$ cat src/rtl/rail_seq_pkg.sv
// ============================================================================
// Module      : rail_seq_pkg
// Description : Shared state encoding and index-width helper for the rail
//               sequencer.
// Revision    : 1.0 - initial release
// ============================================================================
`default_nettype none

package rail_seq_pkg;

  typedef enum logic [2:0] {
    ST_OFF       = 3'd0,
    ST_UP_EN     = 3'd1,
    ST_UP_WAIT   = 3'd2,
    ST_UP_SETTLE = 3'd3,
    ST_ON        = 3'd4,
    ST_DN_EN     = 3'd5,
    ST_DN_WAIT   = 3'd6,
    ST_FAULT     = 3'd7
  } state_e;

  // Never narrower than one bit so a single-rail build still has an index.
  function automatic int IDX_W(input int n);
    return (n > 1) ? $clog2(n) : 1;
  endfunction

endpackage

`default_nettype wire

$ cat src/rtl/pg_sync.sv
// ============================================================================
// Module      : pg_sync
// Description : Multi-bit two-flop synchronizer for raw power-good inputs.
// Revision    : 1.0 - initial release
// ============================================================================
`default_nettype none

module pg_sync #(
  parameter int WIDTH = 8
) (
  input  logic             clk_i,
  input  logic             rst_n_i,
  input  logic [WIDTH-1:0] async_i,
  output logic [WIDTH-1:0] sync_o
);

  logic [WIDTH-1:0] meta_q;
  logic [WIDTH-1:0] sync_q;

  always_ff @(posedge clk_i or negedge rst_n_i) begin
    if (!rst_n_i) begin
      meta_q <= '0;
      sync_q <= '0;
    end else begin
      meta_q <= async_i;
      sync_q <= meta_q;
    end
  end

  assign sync_o = sync_q;

endmodule

`default_nettype wire

$ cat src/rtl/rail_sequencer.sv
// ============================================================================
// Module      : rail_sequencer
// Description : Ordered power-rail sequencer: brings rails up one at a time
//               with power-good timeout and settle delay, takes them down in
//               reverse order. Optional macro RAIL_SEQ_PG_MONITOR_EN adds
//               power-good loss detection in UP_SETTLE and ON.
// Revision    : 1.0 - initial release
// ============================================================================
`default_nettype none

module rail_sequencer
  import rail_seq_pkg::*;
#(
  parameter int                 N_RAILS      = 8,
  parameter int                 TIMER_W      = 24,
  parameter logic [TIMER_W-1:0] PG_TIMEOUT   = 24'h0f_ffff,
  parameter logic [TIMER_W-1:0] SETTLE_DELAY = 24'h03_ffff,
  parameter logic [TIMER_W-1:0] DOWN_DELAY   = 24'h03_ffff,
  parameter logic [N_RAILS-1:0] PG_MASK      = {N_RAILS{1'b1}}
) (
  input  logic                       wb_clk_i,
  input  logic                       wb_rst_n_i,
  input  logic                       power_up,
  input  logic                       power_down,
  input  logic [N_RAILS-1:0]         rail_pg,
  output logic [N_RAILS-1:0]         rail_en,
  output logic                       power_up_done,
  output logic                       power_down_done,
  output logic                       busy,
  output logic                       fault,
  output logic [IDX_W(N_RAILS)-1:0]  fault_rail
);

  localparam int            IW       = IDX_W(N_RAILS);
  localparam logic [IW-1:0] LAST_IDX = IW'(N_RAILS - 1);

  state_e               state_q,      state_d;
  logic [IW-1:0]        idx_q,        idx_d;
  logic [TIMER_W-1:0]   timer_q,      timer_d;
  logic [N_RAILS-1:0]   rail_en_q,    rail_en_d;
  logic                 up_done_q,    up_done_d;
  logic                 dn_done_q,    dn_done_d;
  logic                 fault_q,      fault_d;
  logic [IW-1:0]        fault_rail_q, fault_rail_d;

  logic [N_RAILS-1:0]   pg_s;
  logic [TIMER_W-1:0]   timer_dec;
  logic                 pg_lost_any;
  logic [IW-1:0]        pg_lost_idx;

  pg_sync #(
    .WIDTH   (N_RAILS)
  ) u_pg_sync (
    .clk_i   (wb_clk_i),
    .rst_n_i (wb_rst_n_i),
    .async_i (rail_pg),
    .sync_o  (pg_s)
  );

  assign timer_dec = (timer_q == '0) ? '0 : timer_q - TIMER_W'(1);

`ifdef RAIL_SEQ_PG_MONITOR_EN
  logic [N_RAILS-1:0] pg_lost;

  assign pg_lost     = PG_MASK & rail_en_q & ~pg_s;
  assign pg_lost_any = |pg_lost;

  // Downward scan leaves the lowest dropped rail as the reported index.
  always_comb begin
    pg_lost_idx = '0;
    for (int i = N_RAILS - 1; i >= 0; i--) begin
      if (pg_lost[i]) pg_lost_idx = IW'(i);
    end
  end
`else
  assign pg_lost_any = 1'b0;
  assign pg_lost_idx = '0;
`endif

  always_comb begin
    state_d      = state_q;
    idx_d        = idx_q;
    timer_d      = timer_q;
    rail_en_d    = rail_en_q;
    up_done_d    = 1'b0;
    dn_done_d    = 1'b0;
    fault_d      = fault_q;
    fault_rail_d = fault_rail_q;

    case (state_q)
      ST_OFF: begin
        if (power_down) begin
          dn_done_d = 1'b1;
        end else if (power_up) begin
          idx_d   = '0;
          state_d = ST_UP_EN;
        end
      end

      ST_UP_EN: begin
        if (power_down) begin
          state_d = ST_DN_EN;
        end else begin
          rail_en_d[idx_q] = 1'b1;
          timer_d          = PG_TIMEOUT;
          state_d          = ST_UP_WAIT;
        end
      end

      ST_UP_WAIT: begin
        if (power_down) begin
          state_d = ST_DN_EN;
        end else if (!PG_MASK[idx_q] || pg_s[idx_q]) begin
          timer_d = SETTLE_DELAY;
          state_d = ST_UP_SETTLE;
        end else if (timer_q == '0) begin
          rail_en_d    = '0;
          fault_d      = 1'b1;
          fault_rail_d = idx_q;
          state_d      = ST_FAULT;
        end else begin
          timer_d = timer_dec;
        end
      end

      ST_UP_SETTLE: begin
        if (power_down) begin
          state_d = ST_DN_EN;
        end else if (pg_lost_any) begin
          rail_en_d    = '0;
          fault_d      = 1'b1;
          fault_rail_d = pg_lost_idx;
          state_d      = ST_FAULT;
        end else if (timer_q == '0) begin
          if (idx_q == LAST_IDX) begin
            up_done_d = 1'b1;
            state_d   = ST_ON;
          end else begin
            idx_d   = idx_q + 1'b1;
            state_d = ST_UP_EN;
          end
        end else begin
          timer_d = timer_dec;
        end
      end

      ST_ON: begin
        if (power_down) begin
          idx_d   = LAST_IDX;
          state_d = ST_DN_EN;
        end else if (pg_lost_any) begin
          rail_en_d    = '0;
          fault_d      = 1'b1;
          fault_rail_d = pg_lost_idx;
          state_d      = ST_FAULT;
        end
      end

      ST_DN_EN: begin
        rail_en_d[idx_q] = 1'b0;
        timer_d          = DOWN_DELAY;
        state_d          = ST_DN_WAIT;
      end

      ST_DN_WAIT: begin
        if (timer_q == '0) begin
          if (idx_q == '0) begin
            dn_done_d = 1'b1;
            state_d   = ST_OFF;
          end else begin
            idx_d   = idx_q - 1'b1;
            state_d = ST_DN_EN;
          end
        end else begin
          timer_d = timer_dec;
        end
      end

      ST_FAULT: begin
        if (power_down) begin
          fault_d      = 1'b0;
          fault_rail_d = '0;
          dn_done_d    = 1'b1;
          state_d      = ST_OFF;
        end
      end

      default: state_d = ST_OFF;
    endcase
  end

  always_ff @(posedge wb_clk_i or negedge wb_rst_n_i) begin
    if (!wb_rst_n_i) begin
      state_q      <= ST_OFF;
      idx_q        <= '0;
      timer_q      <= '0;
      rail_en_q    <= '0;
      up_done_q    <= 1'b0;
      dn_done_q    <= 1'b0;
      fault_q      <= 1'b0;
      fault_rail_q <= '0;
    end else begin
      state_q      <= state_d;
      idx_q        <= idx_d;
      timer_q      <= timer_d;
      rail_en_q    <= rail_en_d;
      up_done_q    <= up_done_d;
      dn_done_q    <= dn_done_d;
      fault_q      <= fault_d;
      fault_rail_q <= fault_rail_d;
    end
  end

  assign rail_en         = rail_en_q;
  assign power_up_done   = up_done_q;
  assign power_down_done = dn_done_q;
  assign fault           = fault_q;
  assign fault_rail      = fault_rail_q;
  assign busy            = (state_q != ST_OFF) && (state_q != ST_ON) && (state_q != ST_FAULT);

endmodule

`default_nettype wire

$ cat config.mk
export PLATFORM = asap7
export DESIGN_NAME = rail_sequencer
export DESIGN_NICKNAME = d
export VERILOG_FILES = /design/src/rtl/rail_seq_pkg.sv /design/src/rtl/pg_sync.sv /design/src/rtl/rail_sequencer.sv
export SDC_FILE = /design/constraint.sdc
export NUM_CORES = 1
export LEC_CHECK = 0
export ABC_AREA = 0
export ABC_CLOCK_PERIOD_IN_PS = 908
export BUFFER_PORTS_ARGS = -buffer_cell BUFx2_ASAP7_75t_R
export CAP_MARGIN = 20
export CORE_ASPECT_RATIO = 1.75
export CORE_UTILIZATION = 46
export CORNER = WC
export CTS_BUF_LIST = BUFx2_ASAP7_75t_R BUFx4_ASAP7_75t_R BUFx8_ASAP7_75t_R
export DETAILED_ROUTE_END_ITERATION = 7
export PLACE_DENSITY = 0.63
export SKIP_LAST_GASP = 1
export SYNTH_ARGS = -nofsm -noshare
export SYNTH_HDL_FRONTEND = slang
export SYNTH_SLANG_ARGS = --single-unit
export TNS_END_PERCENT = 10
$ cat constraint.sdc
# times in ps, capacitances in fF
create_clock -name wb_clk_i -period 908 [get_ports wb_clk_i]
set_input_delay 0 -clock wb_clk_i [delete_from_list [all_inputs] [get_ports wb_clk_i]]
set_output_delay 0 -clock wb_clk_i [all_outputs]
set_load 5 [all_outputs]
==> qor.txt, run 1 <==
Vias = 3764
Latest clock arrival within the worst-skew pair = 92 ps
Cell internal pwr = 156 uW
CP startpoint kind = flip-flop
Initial drt markers = 90
Via density = 6.43
DR WL/cell = 1.79 um
Initial Utilization = 0.472
Slew of the pin with the lowest slew margin = 209 ps
Clock-pin slew on the worst setup and hold paths = 37 ps
Detailed Place HPWL = 737 um
Detailed Route WL = 1050 um
CTS resizes = 0
CP required = 993 ps
Final worst clock skew = 7.90 ps
Post-route cell area = 61.0 um^2
Reg power frac = 0.315
Final Slew Violations = 0
Crit share post-route = 0.729
Die H = 16.0 um
Sw Share = 0.456
Distinct cells, synth = 37
RSZ-0062 raised after global routing = no
Max Buffers Root-to-Sink = 2
Root buf cell = BUFx4
Total congestion overflow = 0
Share of layout cells above drive strength 1 = 0.304
Register bit total from synthesis = 60
Sw Pwr = 131 uW
Core area = 109 um^2
Worst slew margin = 0.346
I/O Buffers = 26
Fin nets = 490
Total die area = 160 um^2
Inserted Clock Buffers = 9
Tmin final = 662 ps
RD Place Congestion = 0.551
Crit. End Element = flip-flop
Area Growth Syn to Fin = 18.2%
Syn. warnings = 1
Fin util = 0.558
Maximum vdd drop = 1.51 mV
Min-Delay Path Class = input pin to asynchronous set/reset pin
Synth Instances = 371
FF-to-FF End = timer_q[17]
CTS tree = built
Number of global-route vias before repair = 3636
Reg2Reg Depth = 7
Post-route antenna net violation count = 0
Status = finished clean
Commonest cells after routing, fill and taps aside = BUFx2, DFFASRHQNx1, TIEHIx1, INVx1, AO21x1
Number of I/O pins = 27
Combinational Power Share = 0.525
Post-DP Area = 56.6 um^2
Arrival time worst endpoint = 747 ps
Worst hold margin = 8.33 ps
Main synth FF type = DFFASRHQNx1
FMAX = 1510 MHz
Synth Area per Inst = 0.139 um^2
Final setup fails = 0
Sequential fraction of the synthesis area = 0.441
Power density cells = 4700 nW/um^2
DR pass1 iterations = 4
Fill count = 617
Final hold violation count = 0
Global-route wire length before repair = 1690 um
Core Rows = 51
Clock sink total = 60
FF-to-FF setup slack = 246 ps
Max-Cap Viols = 0
CP Max Fanout = 33
Post-synth ARST share = 1.00
Final Total Pwr = 287 uW
Die Wd = 10.0 um
Total GRT Usage = 0.0824
DRC = 0
Largest net degree at the start of global routing = 34
Post-synthesis cell area = 51.6 um^2
Pleak = 575 nW
Clock power share = 0.160
Crit path kind = flip-flop to flip-flop
H-tree Lvls = 3
R2R Path Start = state_q[1]
Commonest non-fill, non-tap cell in the layout = BUFx2
Setup TNS = 0 ps
Ant diodes = 0
## metal layers
| metal | track usage | up-vias | wire length, um |
|---|---|---|---|
| M7 | 0 | - | 0 |
| M6 | 0 | 0 | 0 |
| M5 | 0.0273 | 0 | 35 |
| M4 | 0.0187 | 29 | 51 |
| M3 | 0.201 | 158 | 640 |
| M2 | 0.146 | 2137 | 322 |
| M1 | - | 1440 | - |
## cell usage after synthesis, types with 5 or more instances
| library cell | count | share of area |
|---|---|---|
| AOI21x1 | 12 | 0.027 |
| AO32x1 | 11 | 0.025 |
| AO21x1 | 38 | 0.064 |
| AND4x1 | 16 | 0.032 |
| BUFx2 | 8 | 0.011 |
| NOR2x1 | 14 | 0.024 |
| AND3x1 | 16 | 0.027 |
| OR3x1 | 19 | 0.032 |
| OA21x2 | 18 | 0.036 |
| AND2x2 | 21 | 0.036 |
| DFFASRHQNx1 | 60 | 0.44 |
| OR2x2 | 6 | 0.010 |
| BUFx4f | 5 | 0.011 |
| OAI21x1 | 13 | 0.029 |
| NAND2x1 | 23 | 0.039 |
| INVx1 | 41 | 0.035 |
| BUFx3 | 14 | 0.024 |
## kinds of logic after synthesis
kind of cell,share of synthesized area
AO/OA/AOI/OAI,0.218
XOR/XNOR,0.0155
buffers and inverters,0.0861
flip-flops,0.441
other,0.000847
AND/OR/NAND/NOR,0.239
## flip-flops by register name, indices dropped and copies added, names as in the netlist
signal            cells
timer_q              24
rail_en               8
u_pg_sync.meta_q      8
u_pg_sync.sync_o      8
fault_rail            3
idx_q                 3
state_q               3
fault                 1
power_down_done       1
power_up_done         1
## power groups by stage
stage	clock (mW)	sequential (mW)	combinational (mW)
finish	0.0459	0.0905	0.150
CTS	0.0464	0.0904	0.151
detailed placement	0	0.0918	0.148
floorplan	0	0.0795	0.149
global placement	0	0.0914	0.147
global route	0.0486	0.0916	0.158
## through the flow
step                instances  setup slack (ps)
CTS                       585               244
finish                    585               246
detailed placement        531               249
global route              585               217
floorplan                 430               400
global placement          531               261
## worst max-delay path by stage
stage               startpoint           to  slack, ps  cells past startpoint
floorplan           timer_q[0]  timer_q[21]        400                      9
global placement    state_q[1]  timer_q[17]        261                      7
detailed placement  state_q[1]  timer_q[17]        249                      7
CTS                 state_q[1]  timer_q[17]        244                      7
global route        state_q[1]  timer_q[17]        217                      7
finish              state_q[1]  timer_q[17]        246                      7
## worst max-delay path, stage by stage, from the launching register on
cell and delay (ps):
DFFASRHQNx1 176, NOR3x1 98, AOI21x1 53, AND2x2 124, AND3x1 72, AND2x2 38, XNOR2x2 52, OR2x2 35
## area by class of cell
cell class,count,area [um^2],area share
Clock buffer,10,1.09,0.0179
Sequential cell,60,22.7,0.373
Inverter,41,1.79,0.0294
Clock inverter,6,0.583,0.00956
Timing Repair Buffer,66,4.83,0.0791
Multi-Input combinational cell,240,24.4,0.400
Tie cell,60,2.62,0.0430
Tap cell,102,2.97,0.0487
## repair_timing
item	CTS	global route
hold endpoints to repair	45	0
hold buffers	38	0
setup buffers	0	0
No activity file was read; power rests on OpenSTA's default activity.
==> run 2: changes to the inputs <==
Settings changed: ABC_AREA 0 to 1, ABC_CLOCK_PERIOD_IN_PS 908 to 640.
Clock period 908 ps to 640 ps, I/O delays scaled along.
==> qor.txt, run 2 <==
Crit path kind = flip-flop to flip-flop
Ant diodes = 0
Arrival time worst endpoint = 614 ps
DR pass1 iterations = 4
Number of global-route vias before repair = 4543
Tmin final = 554 ps
Fin nets = 648
H-tree Lvls = 3
Inserted Clock Buffers = 9
Detailed Route WL = 1370 um
Largest net degree at the start of global routing = 45
Top-count cell post-synth = NAND2x1
CP startpoint kind = flip-flop
FMAX = 1810 MHz
Total congestion overflow = 0
Post-route antenna net violation count = 0
Clock sink total = 60
Worst path top cell family by delay = simple AND/OR/NAND/NOR gates
CP max stage delay = 129 ps
Fin util = 0.554
Setup TNS = 0 ps
Core Rows = 58
Power density cells = 6850 nW/um^2
Synth Instances = 507
Register bit total from synthesis = 60
FF-to-FF setup slack = 86 ps
Area share of the largest cell type after synthesis = 0.342
Worst slew margin = 0.455
Crit share post-route = 0.866
Share of layout cells above drive strength 1 = 0.240
Sequential fraction of the synthesis area = 0.342
Root buf cell = BUFx4
I/O Buffers = 26
Area Growth Syn to Fin = 17.7%
Largest cells by area after synthesis = DFFASRHQNx1, NAND2x1, OAI21x1
RD Place Congestion = 0.562
Max Buffers Root-to-Sink = 2
Vias = 4440
Final Total Pwr = 536 uW
CP cell instances = INVx2 > NAND2x2 > AND3x1 > BUFx2 > AND2x2 > OAI21x1 > NAND3x1
DRC = 0
Fill count = 768
Slowest-stage cell, CP = DFFASRHQNx1
Via density = 5.87
Final Slew Violations = 0
Main synth FF type = DFFASRHQNx1
Commonest cells after routing, fill and taps aside = NAND2x1, BUFx2, INVx1, NOR2x1
Initial drt markers = 66
Initial Utilization = 0.471
Status = finished clean
Final setup fails = 0
Total GRT Usage = 0.0891
CP required = 700 ps
Most frequent cells after synthesis = NAND2x1, INVx1, NOR2x1
Latest clock arrival within the worst-skew pair = 93 ps
Distinct cells, synth = 35
Pleak = 700 nW
Syn. warnings = 1
Final worst clock skew = 7.11 ps
Global-route wire length before repair = 2210 um
Clock-pin slew on the worst setup and hold paths = 38 ps
R2R Path Start = state_q[2]
Post-synthesis cell area = 66.5 um^2
Largest Register = timer_q
Maximum vdd drop = 2.13 mV
Post-CTS Hold Fix Bufs = 38
Area leader, netlist = DFFASRHQNx1
FF-to-FF End = timer_q[5]
Die H = 17.9 um
Max-Cap Viols = 0
CP Max Fanout = 8
Slew of the pin with the lowest slew margin = 174 ps
RSZ-0062 raised after global routing = no
Crit. End Element = flip-flop
Setup Fix Bufs, Post-CTS = 0
Die Wd = 11.1 um
Total die area = 199 um^2
Max FFs per register = 24
Detailed Place HPWL = 1090 um
Worst hold margin = 2.11 ps
Min-Delay Path Class = input pin to asynchronous set/reset pin
Core area = 141 um^2
Number of I/O pins = 27
Synth Area per Inst = 0.131 um^2
CTS tree = built
Post-synth ARST share = 1.00
Final hold violation count = 0
Reg2Reg Depth = 7
DR WL/cell = 1.81 um
Commonest non-fill, non-tap cell in the layout = NAND2x1
Buf+Inv Stages, Crit Path = 2
run 2: cell count changes after synthesis, moves of 10 or more:
| cell | previous run | this run |
|---|---|---|
| OR3x1 | 19 | 8 |
| INVx1 | 41 | 62 |
| AO32x1 | 11 | 0 |
| OA21x2 | 18 | 7 |
| NAND2x1 | 23 | 84 |
| AND2x2 | 21 | 11 |
| OAI21x1 | 13 | 49 |
| NAND3x1 | 2 | 31 |
| NOR2x1 | 14 | 62 |
| BUFx3 | 14 | 1 |
| AND4x1 | 16 | 1 |
| NAND2x2 | 0 | 14 |
run 2: report_power, final:
part           switching, mW  total (mW)  leakage, nW  internal (mW)
clock network         0.0392      0.0647         26.9         0.0255
logic                  0.205       0.326          529          0.120
registers             0.0338       0.145          145          0.111
run 2: worst max path at each step:
stage                      from          end  slack [ps]  depth (start not counted)
floorplan           timer_q[16]   rail_en[6]         167                          9
global placement     state_q[2]   timer_q[5]          99                          7
detailed placement     idx_q[2]  timer_q[11]          97                          8
CTS                    idx_q[2]  timer_q[11]          90                          8
global route         state_q[2]   timer_q[5]          72                          7
finish               state_q[2]   timer_q[5]          86                          7
run 2: cell type report:
class | instances | area, um^2 | share of cell area
Timing Repair Buffer | 73 | 5.41 | 0.0691
Tap cell | 116 | 3.38 | 0.0432
Inverter | 74 | 3.54 | 0.0453
Clock buffer | 9 | 0.919 | 0.0117
Clock inverter | 7 | 1.14 | 0.0145
Tie cell | 60 | 2.62 | 0.0335
Multi-Input combinational cell | 358 | 38.5 | 0.492
Sequential cell | 60 | 22.7 | 0.291
run 2: routing by layer:
metal | wire (um) | global-route usage | vias to the layer above
M1 | - | - | 1808
M2 | 398 | 0.148 | 2493
M3 | 879 | 0.234 | 118
M4 | 58 | 0.0161 | 21
M6 | 0 | 0 | 0
M7 | 0 | 0 | -
M5 | 30 | 0.0234 | 0
run 2: stage by stage:
step                      instance area, um^2  std cells  worst slack, ps
after floorplan                          69.1        566              167
after global placement                   73.4        703             99.3
after detailed placement                 73.4        703             97.2
after CTS                                78.3        757             89.6
after global routing                     78.3        757             71.9
final                                    78.3        757             86.0
run 2: kinds of logic (layout without fill, tap and decap cells):
group / Yosys count / in the layout / share of synthesized area
flip-flops: 60 / 60 / 0.342
AO/OA/AOI/OAI: 112 / 112 / 0.181
XOR/XNOR: 6 / 6 / 0.0145
other: 1 / 60 / 0.000658
buffers and inverters: 88 / 163 / 0.0783
AND/OR/NAND/NOR: 240 / 240 / 0.383
run 2: tightest hold or removal path, delay by kind of cell:
| kind | cells | cell delay [ps] |
|---|---|---|
| buffers and inverters | 5 | 147 |
